--- src/rtl/pipe_skid_stage.sv ---
// pipe_skid_stage: two-entry skid buffer between pipeline stages.
//   Holds up to two payloads (main drives out_data, skid catches the one
//   that arrives while downstream stalls). in_ready is decoded from
//   registered state only, so there is no combinational path from
//   out_ready to in_ready.
// Ports:
//   clk        - clock, all state changes on rising edge
//   reset      - synchronous active-low reset
//   flush      - synchronous discard of all held entries (main/skid -> 0)
//   in_valid   - upstream payload valid
//   in_ready   - stage can accept a payload this cycle
//   in_data    - upstream payload
//   out_valid  - out_data holds a valid payload
//   out_ready  - downstream accepts out_data (0 = stall)
//   out_data   - payload to downstream (main entry)
//   occupancy  - number of held entries (0..2)
//   stall_cnt  - saturating count of cycles with out_valid=1, out_ready=0
module pipe_skid_stage #(
  parameter int unsigned DATA_W = 96,
  parameter int unsigned CNT_W  = 16
) (
  input  logic              clk,
  input  logic              reset,
  input  logic              flush,
  input  logic              in_valid,
  output logic              in_ready,
  input  logic [DATA_W-1:0] in_data,
  output logic              out_valid,
  input  logic              out_ready,
  output logic [DATA_W-1:0] out_data,
  output logic [1:0]        occupancy,
  output logic [CNT_W-1:0]  stall_cnt
);

  typedef enum logic [1:0] {
    EMPTY = 2'd0,
    ONE   = 2'd1,
    FULL  = 2'd2
  } state_e;

  state_e             state_q, state_d;
  logic [DATA_W-1:0]  main_q, main_d;
  logic [DATA_W-1:0]  skid_q, skid_d;
  logic [CNT_W-1:0]   cnt_q, cnt_d;
  logic               in_xfer, out_xfer;

  // Handshake outputs are pure decodes of the registered state.
  assign in_ready  = (state_q != FULL);
  assign out_valid = (state_q != EMPTY);
  assign out_data  = main_q;
  assign occupancy = state_q;
  assign stall_cnt = cnt_q;

  assign in_xfer  = in_valid && in_ready;
  assign out_xfer = out_valid && out_ready;

  always_comb begin
    state_d = state_q;
    main_d  = main_q;
    skid_d  = skid_q;
    cnt_d   = cnt_q;

    case (state_q)
      EMPTY: begin
        if (in_xfer) begin
          state_d = ONE;
          main_d  = in_data;
        end
      end
      ONE: begin
        if (in_xfer && out_xfer) begin
          main_d = in_data;
        end else if (in_xfer) begin
          state_d = FULL;
          skid_d  = in_data;
        end else if (out_xfer) begin
          // Drain: main keeps its last value.
          state_d = EMPTY;
        end
      end
      FULL: begin
        if (out_xfer) begin
          state_d = ONE;
          main_d  = skid_q;
        end
      end
      default: state_d = EMPTY;
    endcase

    // Flush wins over any transfer in the same cycle.
    if (flush) begin
      state_d = EMPTY;
      main_d  = '0;
      skid_d  = '0;
    end

    // Stall counter ignores flush; saturates at all-ones.
    if (out_valid && !out_ready && (cnt_q != '1)) begin
      cnt_d = cnt_q + 1'b1;
    end
  end

  always_ff @(posedge clk) begin
    if (!reset) begin
      state_q <= EMPTY;
      main_q  <= '0;
      skid_q  <= '0;
      cnt_q   <= '0;
    end else begin
      state_q <= state_d;
      main_q  <= main_d;
      skid_q  <= skid_d;
      cnt_q   <= cnt_d;
    end
  end

endmodule

--- config.mk ---
export PLATFORM = asap7
export DESIGN_NAME = pipe_skid_stage
export DESIGN_NICKNAME = d
export VERILOG_FILES = /design/src/rtl/pipe_skid_stage.sv
export SDC_FILE = /design/constraint.sdc
export NUM_CORES = 1
export LEC_CHECK = 0
export BUFFER_PORTS_ARGS = -buffer_cell BUFx2_ASAP7_75t_R
export CAP_MARGIN = 30
export CORE_ASPECT_RATIO = 1.4
export CORE_MARGIN = 1.2
export CORE_UTILIZATION = 49
export CORNER = WC
export DETAILED_ROUTE_END_ITERATION = 8
export GPL_TIMING_DRIVEN = 0
export PLACE_DENSITY = 0.73
export SLEW_MARGIN = 10
export SYNTH_ARGS = -nofsm -noshare
export SYNTH_HDL_FRONTEND = slang
export SYNTH_SLANG_ARGS = --single-unit
--- constraint.sdc ---
# times in ps, capacitances in fF
create_clock -name clk -period 560 [get_ports clk]
set_clock_uncertainty 15 [all_clocks]
set_input_delay 28 -clock clk [delete_from_list [all_inputs] [get_ports clk]]
set_output_delay 28 -clock clk [all_outputs]
set_load 10 [all_outputs]
== Word level (Yosys, flattened, before mapping) ==
Index checks and enable logic that the tools add are counted.
Storage, ports and cells
  flip-flop bits (word level): 210
  latch bits: 0
  RAM bits: 0
  bits in read-only memories: 0
  input port bits: 101
  output and inout bits: 116
  logic and storage cells: 39
  memories: 0
Cells by class
  add/subtract/negate cells: 1
  multipliers: 0
  div/mod/pow operators: 0
  order comparisons: 0
  eq/ne operators: 9
  shifts and indexed selects: 0
  multiplexer cells: 10
  bitwise gates (word level): 2
  reductions and logical operators: 13
Operators with widths (count)
  96-bit two-way mux: 3
  96-bit one-hot mux with 3 select lines: 1
  16-bit by 1-bit adder with 16-bit output, second input constant: 1
  16-bit != test, second input constant: 1
  2-bit two-way mux: 5
  2-bit != test, second input constant: 5
  4-bit AND reduction: 2
  2-bit one-hot mux with 3 select lines: 1
  1-bit logical AND: 5
  3-bit != test, second input constant: 1
  3-bit AND reduction: 1
  3-bit nonzero test: 1
  2-bit by 1-bit equality test with 1-bit output, second input constant: 1
  2-bit equality test, second input constant: 1
  2-bit zero test: 1
  1-bit NOT: 2
  2-bit nonzero test: 1
  2-bit OR reduction: 1
  1-bit zero test: 1

== Logic depth before layout (Yosys ltp) ==
Gate-level depths: netlist (run 1).
  depth after elaboration: 6
  gate-level depth with buffers: 9

== Least setup slack after synthesis (run 1) ==
No wires, ideal clock.
  path kind: flip-flop to flip-flop
  from: register state_q[1] (netlist: occupancy[1])
  to: register main_q[52] (netlist: out_data[52])
  data arrival time: 474.0 ps
  path slack: 42.7 ps
  stages on the path, launching flop included: 8
  buffers on the path: 2
  clock period less this slack: 517.3 ps
  cell sequence: DFFHQNx1 -> INVx1 -> AND3x1 -> AO21x1 -> BUFx2 -> BUFx2 -> OA211x2 -> OA21x2
Between the ends
  longest elaborated chain between the ends: 5
RTL lines
  from (decl): RTL line 41  | state_e state_q, state_d;
  from (signal assigned): RTL line 110  | state_q <= state_d;
  2-bit != test or 2-bit nonzero test (tied branches): RTL line 48, 49
  1-bit logical AND, on equally long branches: RTL line 54, 55
  1-bit logical AND: RTL line 71  | if (in_xfer && out_xfer) begin
  2-bit != test (no line)
  4-bit AND reduction (no line)
  to (signal assigned): RTL line 111  | main_q <= main_d;
  to (decl): RTL line 42  | logic [DATA_W-1:0] main_q, main_d;
Parallel ways exist; a longest one is shown, timed or not.
A chain may end at the register's enable or synchronous reset.

== Worst setup path after layout (run 1) ==
  from: register state_q[0] (netlist: occupancy[0])
  to: register skid_q[86]
Between the ends
  longest elaborated chain between the ends: 5
RTL lines
  2-bit != test or 2-bit nonzero test (tied branches): RTL line 48, 49
  1-bit logical AND, on equally long branches: RTL line 54, 55
  1-bit logical AND: RTL line 71
  1-bit NOT (no line)
  3-bit AND reduction (no line) (*)
  to (signal assigned): RTL line 112  | skid_q <= skid_d;
  to (decl): RTL line 43  | logic [DATA_W-1:0] skid_q, skid_d;
Every way passes the cells marked *; elsewhere a longest branch is shown, timed or not.

==> results.md, run 1 <==
- Outcome: finished, final reports clean
- TritonCTS Buffers: 25
- Gr usage total: 10.6%
- Post-route insts no fill: 1908
- Most common cell in the netlist: DFFHQNx1
- Layout Nets: 1845
- Final period util: 92.0%
- Vias in the first global route: 11488
- Net Count, Synth: 1268
- Peak supply drop: 1.57 mV
- Clock sink count: 210
- 1st-iter DRT viols: 219
- Post-synthesis cell count: 1167
- Die Wd: 17.0 um
- Hold Vio Cnt, Final: 0
- Most used DFF post-synth: DFFHQNx1
- # diodes: 0
- TNS Setup: 0 ps
- Worst path cell trace: BUFx2, OR2x2, OR3x1, BUFx2, BUFx2, NAND2x1, OA211x2, BUFx2, BUFx2
- Share of cells above drive strength 1: 62.4%
- RSZ-0062 raised after global routing: false
- YS warnings: 1
- Worst min-delay path class: in -> reg
- Final ANT Viol Nets: 0
- Top post-synthesis cells by count: DFFHQNx1 (210), OA211x2 (201), NAND2x1 (195), BUFx2 (187), INVx1 (119)
- Avg Cell Area, Syn: 0.125 um2
- CP max stage cell: DFFHQNx1
- Min Clock Period, post-route: 515 ps
- Synthesized area: 145 um2
- Area growth syn-to-layout: 34.9%
- Skew-Pair Late Insertion Delay: 141 ps
- Count of pins over their slew limit: 0
- I/O Buffers: 216
- Global placement routability congestion: between 0.5 and 0.6
- Max incr delay on CP: approximately 74 ps
- P per Cell Area: 3960 nW/um2
- Standard-cell rows: 74
- Max Clock Freq: 1.94 GHz
- Vias per cell: 6.26
- Leading area contributor after synthesis: DFFHQNx1
- Cell Area, Placed: 166 um2
- Crit end category: flop
- FFs w/ async S/R, synth: 0%
- Critical path class: reg -> reg
- Clock transition at the registers of the reported paths: around 25 ps
- Worst Setup Start Kind: flop
- H-tree levels: 1
- Largest net degree at the start of global routing: 12
- Arr. time, crit path: 618 ps
- Delay-heaviest family, CP: buffers and inverters
- Leading post-synthesis cells by cell area: DFFHQNx1 (42%), OA211x2 (16%), NAND2x1 (12%)
- CP most frequent cell: BUFx2
- Finished Cell Area: 196 um2
- Longest Clk Path Bufs: 3
- First-pass GRT wire length: between 5000 and 6000 um
- Synth cell types: 23
- Final-layout fill cell count: 1479
- Peak fanout along the critical path: 10
- Top cell type's share of synthesized area: 42.1%
- Lkg Pwr: 2890 nW
- Die Span Y: about 23 um
- Boundary Pins: ~220
- PostCTS Resize Cnt: 0
- Clk root buf: BUFx4
- Core Area: 289 um2
- Vias: 11944
- Routed WL: 3490 um
- CP bufs+invs: 5
- GRT overflow: 0
- Initial DRT Pass Iterations: 4
- Required @ worst endpoint: approximately 660 ps
- CTS tree: done
- Slew HR: 63.8%
- Number of remaining DRC errors: 0
- Post-synthesis register bit count: between 200 and 250
- Sequential share of the synthesized area: 42.1%
- Max Cap Viol: 0
- Final setup violation count: 0
- Initial Utilization: 50.3%
- DP Cell Count: between 1500 and 2000
- Die area: slightly below 400 um2
- Worst Tran Pin Value: about 120 ps
- Hpwl dp: approximately 2400 um
- Fin util: 67.9%
- Drt wl/cell: 1.83 um
layout by cell type, fill, tap and decap left out, drive strengths merged:
cell type	n
XNOR2	3
OA211	201
NOR2	97
OAI21	11
DFFHQN	210
NOR3	2
OR3	9
AND3	4
AO22	1
AOI211	1
BUF	787
OR2	5
AOI21	3
AND2	6
OR4	3
OA21	96
NAND2	195
AND5	1
AO21	4
INV	119
OR5	2
sequential cells by signal, indices dropped and copies added, names as in the netlist:
register	count
stall_cnt	16
skid_q	96
out_data	96
occupancy	2
area by class of cell:
class                   instances  area (um2)  share of cell area (%)
plain buffers                 193        14.3                    7.31
clock buffers                  43        6.31                    3.22
inverters                     119        5.21                    2.65
multi-input cells             644        64.6                    32.9
flip-flops and latches        210        61.2                    31.2
well taps                     148        4.32                    2.20
repair buffers                551        40.2                    20.5
power by group:
group	total [mW]	leakage (nW)	switching [mW]	internal (mW)
combinational	0.127	2230	0.0654	0.0591
sequential	0.366	538	0.00544	0.360
clock	0.284	114	0.122	0.162
total	0.777	2890	0.193	0.581
worst register-to-register path, stage by stage, from the launching register on:
cell and delay [ps]:
DFFHQNx1 74, BUFx2 49, OR2x2 48, OR3x1 54
BUFx2 58, BUFx2 71, NAND2x1 31, OA211x2 43
BUFx2 27, BUFx2 24
final timing paths:
path	from	end	slack, ps	cells after the start
worst max-delay path	occupancy[0]$_SDFFE_PP0P_	skid_q[86]$_SDFFE_PP0P_	45	9
worst min-delay path	in_data[27]	skid_q[27]$_SDFFE_PP0P_	7	5
worst max register to register	occupancy[0]$_SDFFE_PP0P_	skid_q[86]$_SDFFE_PP0P_	45	9
worst min register to register	stall_cnt[15]$_SDFFE_PN0P_	stall_cnt[15]$_SDFFE_PN0P_	69	1
per-stage QoR:
stage | power, mW | setup slack, ps | hold WS, ps
after CTS | 0.774 | 2.63 | 0.0736
after floorplan | 0.452 | 42.7 | 28.3
after global placement | 0.479 | 61.1 | 67.7
after global routing | 0.798 | 16.2 | 0.0934
after detailed placement | 0.479 | 61.0 | 69.2
final | 0.777 | 44.6 | 6.59
cell families (layout without fill, tap and decap cells):
family | count (synthesis) | in the layout | synth area share, %
and+or+nand+nor | 324 | 324 | 19.7
xor gates and xnor gates | 3 | 3 | 0.331
buffers and inverters | 313 | 906 | 13.5
AOI/OAI and AO/OA | 317 | 317 | 24.4
DFF | 210 | 210 | 42.1
metal layers:
layer / GRT usage (%) / wire (um) / vias up
M7: 0 / 0 / -
M6: 0 / 0 / 0
M3: 23.1 / 1770 / 623
M2: 22.4 / 1260 / 6276
M4: 2.62 / 323 / 139
M1: - / - / 4906
M5: 2.96 / 140 / 0
timing repair:
| item | CTS | global route |
|---|---|---|
| pin swaps | 0 | 0 |
| endpoints found under the hold margin | 207 | 65 |
| setup endpoints to repair | 1 | 1 |
| hold buffers | 272 | 62 |
| setup buffers | 1 | 0 |
Power figures use the tool's default switching activity.
==> run 2, diff against run 1 <==
Settings changed: CTS_BUF_LIST set to BUFx4_ASAP7_75t_R, PLACE_DENSITY 0.73 to 0.74.
Clock period 560 ps to 480 ps, I/O delays scaled along.
==> run 2 against run 1 <==
  * Sequential share of layout area rose by 0.34 points
  * Critical path depth fell by 2
  * Via count increased by 0.49%
  * Highest routed layer unchanged
  * Critical path type unchanged
==> results.md, run 2 (synthesis gave the netlist of run 1 again) <==
- Outcome: finished, final reports clean
- Count of pins over their slew limit: 0
- GRT overflow: 0
- Switch share: between 20% and 30%
- Worst min-delay path class: in -> reg
- # diodes: 0
- Vias per cell: approximately 6.3
- Vias: 12002
- Die Wd: 17.0 um
- Area of the multi-input gates: 64.7 um2
- Die Span Y: 22.8 um
- Hold Vio Cnt, Final: 0
- Max incr delay on CP: 86 ps
- Reg2reg start: stall_cnt[11]$_SDFFE_PN0P_
- Worst Setup Start Kind: flop
- CP startpoint: stall_cnt[11]$_SDFFE_PN0P_
- Drt wl/cell: 1.86 um
- Longest Clk Path Bufs: 3
- Part of the power in registers: around 48%
- Clock sink count: 210
- Int Power: 0.647 mW
- Final-layout fill cell count: 1496
- Clock Power Share: 34.5%
- Global placement routability congestion: between 0.5 and 0.6
- Boundary Pins: 217
- Final period util: between 90% and 100%
- CTS tree: done
- Share of cells above drive strength 1: roughly 62%
- Routed WL: 3520 um
- M4 wire len: 311 um
- Fin util: 67.1%
- Peak supply drop: ~1.7 mV
- Delay-heaviest family, CP: simple AND/OR/NAND/NOR gates
- Core Area: 289 um2
- Number of remaining DRC errors: 0
- Worst Tran Pin Value: 97.0 ps
- Crit end category: flop
- DR WL M3: around 1800 um
- Min Clock Period, post-route: 469 ps
- Area growth syn-to-layout: 33.4%
- 1st-iter DRT viols: between 200 and 250
- Peak fanout along the critical path: 5
- CP max stage cell: DFFHQNx1
- Final setup violation count: 0
- Gr usage total: 10.8%
- M2 wire length: 1290 um
- Final setup margin: 10.6 ps
- Finished Cell Area: 194 um2
- Largest net degree at the start of global routing: 20
- Switching power: 0.230 mW
- Clock transition at the registers of the reported paths: 28 ps
- Standard-cell rows: 74
- Arr. time, crit path: 581 ps
- P per Cell Area: 4530 nW/um2
- Worst path cell trace: OR4x1, OR5x1, OAI21x1, BUFx6f, OAI21x1, OA211x2, BUFx6f
- Initial Utilization: between 50% and 60%
- First-pass GRT wire length: 5510 um
- Required @ worst endpoint: approximately 600 ps
- Vias in the first global route: approximately 12000
- Max Clock Freq: 2.13 GHz
- TNS Setup: 0 ps
- Register area: 61.2 um2
- Skew-Pair Late Insertion Delay: 134 ps
- Cell Area, Placed: between 150 and 200 um2
- Max Cap Viol: 0
- HP Start: in_data[0]
- Initial DRT Pass Iterations: 4
- Lkg Pwr: between 2000 and 3000 nW
- Die area: 387 um2
- Layout Nets: around 1800
- Logic pwr share: 17.0%
- Hpwl dp: approximately 2400 um
- Most common cell after layout, fill and taps aside: BUFx2
- Critical path class: reg -> reg
- H-tree levels: 2
- TritonCTS Buffers: 37
- Pre-CTS setup slack: -26.2 ps
- Final ANT Viol Nets: 0
- Most frequent cells in the layout: BUFx2 (692), DFFHQNx1 (210), OA211x2 (201)
- Clk root buf: BUFx4
- I/O Buffers: 216
- Slew HR: 69.7%
- RSZ-0062 raised after global routing: false
- CP bufs+invs: 2
## run 2: cell count changes in the layout (fill, tap and decap cells not counted), sizes merged
| cell | delta |
|---|---|
| BUF | -22 |
| INV | +9 |
## run 2: final timing paths
| check | to | slack (ps) | cells after the start |
|---|---|---|---|
| setup / recovery | stall_cnt[8]$_SDFFE_PN0P_ | 11 | 7 |
| hold / removal | skid_q[0]$_SDFFE_PP0P_ | 8 | 5 |
| setup reg to reg | stall_cnt[8]$_SDFFE_PN0P_ | 11 | 7 |
| hold reg to reg | stall_cnt[15]$_SDFFE_PN0P_ | 73 | 1 |
## run 2: layout make-up
cell class	count	share of cell area [%]
Multi-Input combinational cell	644	33.3
Sequential cell	210	31.5
Timing Repair Buffer	520	19.6
Buffer	192	7.58
Clock buffer	53	2.79
Inverter	119	2.69
Tap cell	148	2.22
Clock inverter	9	0.270
## run 2: per-layer routing
layer | track usage (%) | part of all wire, %
M2 | 23.3 | 37
M3 | 23.0 | 50
M4 | 2.95 | 8.8
M5 | 3.22 | 4.3
M6 | 0 | 0
M7 | 0 | 0
## run 2: metrics by stage
stage          hold slack (ps)  cells  power, mW
5_1_grt                  0.237   1895      0.907
3_5_place_dp              70.1   1531      0.558
4_1_cts                 0.0822   1857      0.879
2_1_floorplan             24.3   1167      0.527
6_report                  8.39   1895      0.880
3_3_place_gp              67.6   1531      0.558
## run 2: power groups by stage
stage / clock (mW) / combinational, mW / sequential [mW]
6_report: 0.304 / 0.150 / 0.426
5_1_grt: 0.324 / 0.156 / 0.427
4_1_cts: 0.308 / 0.145 / 0.426
3_5_place_dp: 0 / 0.117 / 0.441
3_3_place_gp: 0 / 0.117 / 0.441
2_1_floorplan: 0 / 0.0864 / 0.440
## run 2: worst min-delay path: cells and delay by family
kind / cells / cell delay (ps)
buffers and inverters: 4 / 92
AOI/OAI and AO/OA: 1 / 36
## run 2: repair_timing
action | 4_1_cts | 5_1_grt
cloned | 0 | 1
resized for setup | 4 | 25
setup buffers | 10 | 3
pin swaps | 1 | 4
setup endpoints to repair | 47 | 99
hold buffers | 255 | 35
endpoints found under the hold margin | 207 | 42
==> run 3, diff against run 2 <==
Settings changed: GPL_ROUTABILITY_DRIVEN set to 1, PLACE_DENSITY 0.74 to 0.77.
Clock period 480 ps to 380 ps, I/O delays scaled along.
==> run 3 against run 2 <==
  * The run now ends with setup timing unresolved
  * Sequential power up 27%
  * Utilization up 9.6 points
  * Non-clock buffer count up 80
  * Flip-flop and latch count unchanged
  * Clock power up 18%
  * First-iteration DRC count down 7.9%
  * Via count up 6.7%
  * Final area up 14%
  * Count of clock-buffer cells in the layout down 4
  * Power up 31%
==> results.md, run 3 (synthesis gave the netlist of run 1 again) <==
- Initial Utilization: 50.3%
- CP max stage cell: DFFHQNx1
- Crit end category: flop
- Core Area: 289 um2
- Global placement routability congestion: 0.546
- Fin util: about three quarters
- Clk root buf: BUFx4
- Routed WL: 4230 um
- Initial DRT Pass Iterations: 4
- Boundary Pins: 217
- Layout Nets: 1905
- CTS tree: done
- Skew-Pair Late Insertion Delay: 134 ps
- Die Wd: 17.0 um
- Peak supply drop: around 2.0 mV
- 1st-iter DRT viols: roughly 200
- Cell Area, Placed: 176 um2
- H-tree levels: 2
- Most common cell after layout, fill and taps aside: BUFx2
- Longest Clk Path Bufs: 3
- Lkg Pwr: 3540 nW
- Switching power: 0.304 mW
- Switch share: 26.3%
- Vias per cell: roughly 6.5
- Worst Tran Pin Value: 93.8 ps
- Final setup violation count: between 200 and 250
- Outcome: complete, but fails checks
- Gr usage total: ~12%
- Max Cap Viol: 0
- Final setup margin: -85.1 ps
- Int Power: 0.846 mW
- P per Cell Area: between 5000 and 6000 nW/um2
- Die Span Y: 22.8 um
- First-pass GRT wire length: roughly 6100 um
- Largest net degree at the start of global routing: 12
- GRT overflow: 0
- Finished Cell Area: 222 um2
- Clock sink count: 210
- Drt wl/cell: 2.16 um
- Part of the power in registers: 46.8%
- Hpwl dp: roughly 2400 um
- Hold slack final: 10.5 ps
- Vias: around 13000
- Slew HR: between 70% and 80%
- # diodes: 0
- Critical path class: reg -> reg
- Area growth syn-to-layout: 52.5%
- Arr. time, crit path: 580 ps
- Logic pwr share: 22.1%
- Worst Setup Start Kind: flop
- TNS Setup: -11515 ps
- Number of remaining DRC errors: 0
- Die area: 387 um2
- Required @ worst endpoint: roughly 490 ps
- Worst min-delay path class: in -> reg
- Hold Vio Cnt, Final: 0
- Count of pins over their slew limit: 0
- Clock transition at the registers of the reported paths: 29 ps
- Min Clock Period, post-route: 465 ps
- Clock Power Share: 31.2%
- Share of cells above drive strength 1: 69.7%
- Worst path cell trace: OR4x1, OR5x1, OAI21x1, BUFx2, BUFx2, OAI21x1, AND3x1
- Final period util: 122%
- CP bufs+invs: 2
- Max incr delay on CP: 88 ps
- Max Clock Freq: 2.15 GHz
- Most frequent cells in the layout: BUFx2 (623), DFFHQNx1 (209), OA211x2 (201)
- RSZ-0062 raised after global routing: true
- Failing checks: setup timing
- Standard-cell rows: between 70 and 80
- Peak fanout along the critical path: 6
- Vias in the first global route: 12342
- I/O Buffers: approximately 220
- Final ANT Viol Nets: 0
- Delay-heaviest family, CP: simple AND/OR/NAND/NOR gates
- TritonCTS Buffers: 37
[run 3: changes by cell type in the layout (fill, tap and decap cells not counted), moves of 39 or more]
cell	previous run	this run
NAND2x1	195	103
NAND2x2	0	92
BUFx12f	0	69
BUFx2	692	623
BUFx3	7	50
BUFx6f	4	43
[run 3: area by class of cell]
class	instances	area, um2
Clock buffer	49	5.00
Sequential cell	210	61.3
Clock inverter	1	0.0583
Inverter	119	5.34
Tap cell	148	4.32
Fill cell	1195	67.3
Timing Repair Buffer	689	59.9
Multi-Input combinational cell	644	70.9
Buffer	103	15.1
[run 3: routing by layer]
layer / vias to the layer above / wire, um / part of all wire [%] / track usage, %
M5: 2 / 170 / 4.0 / 3.16
M6: 2 / 0 / 0 / 0
M4: 199 / 393 / 9.3 / 3.25
M3: 807 / 2290 / 54 / 28.2
M2: 6779 / 1380 / 33 / 24.4
M1: 5021 / - / - / -
M7: - / 1 / 0.024 / 0
[run 3: worst register-to-register path: cells and delay by family (launching register included)]
| family | cells | stage delay, ps |
|---|---|---|
| simple gates | 3 | 184 |
| buf+inv | 2 | 100 |
| flops | 1 | 88 |
| compound gates | 2 | 73 |
[run 3: stage by stage]
| step | cells | power [mW] | worst slack (ps) |
|---|---|---|---|
| 4_1_cts | 1931 | 1.13 | -65.9 |
| 3_5_place_dp | 1531 | 0.720 | -109 |
| 3_3_place_gp | 1531 | 0.720 | -111 |
| 5_1_grt | 1963 | 1.18 | -90.9 |
| 2_1_floorplan | 1167 | 0.680 | -92.5 |
| 6_report | 1963 | 1.15 | -85.1 |
[run 3: path summary, 6_finish.rpt]
kind | startpoint | end | slack (ps) | cells past startpoint
setup / recovery | stall_cnt[12]$_SDFFE_PN0P_ | stall_cnt[5]$_SDFFE_PN0P_ | -85 | 7
hold / removal | reset | stall_cnt[4]$_SDFFE_PN0P_ | 10 | 5
setup reg to reg | stall_cnt[12]$_SDFFE_PN0P_ | stall_cnt[5]$_SDFFE_PN0P_ | -85 | 7
hold reg to reg | stall_cnt[15]$_SDFFE_PN0P_ | stall_cnt[15]$_SDFFE_PN0P_ | 75 | 1
[run 3: what timing repair did]
action	CTS	global route
resized for setup	175	104
pin swaps	109	70
setup buffers	39	24
hold buffers	323	52
hold endpoints to repair	210	64
cloned	29	8
setup endpoints to repair	211	222
[run 3: power by group through the flow]
stage          clock network (mW)  logic (mW)  registers (mW)
5_1_grt                     0.380       0.263           0.540
3_3_place_gp                    0       0.162           0.558
4_1_cts                     0.360       0.235           0.540
6_report                    0.359       0.254           0.540
2_1_floorplan                   0       0.123           0.557
3_5_place_dp                    0       0.162           0.558
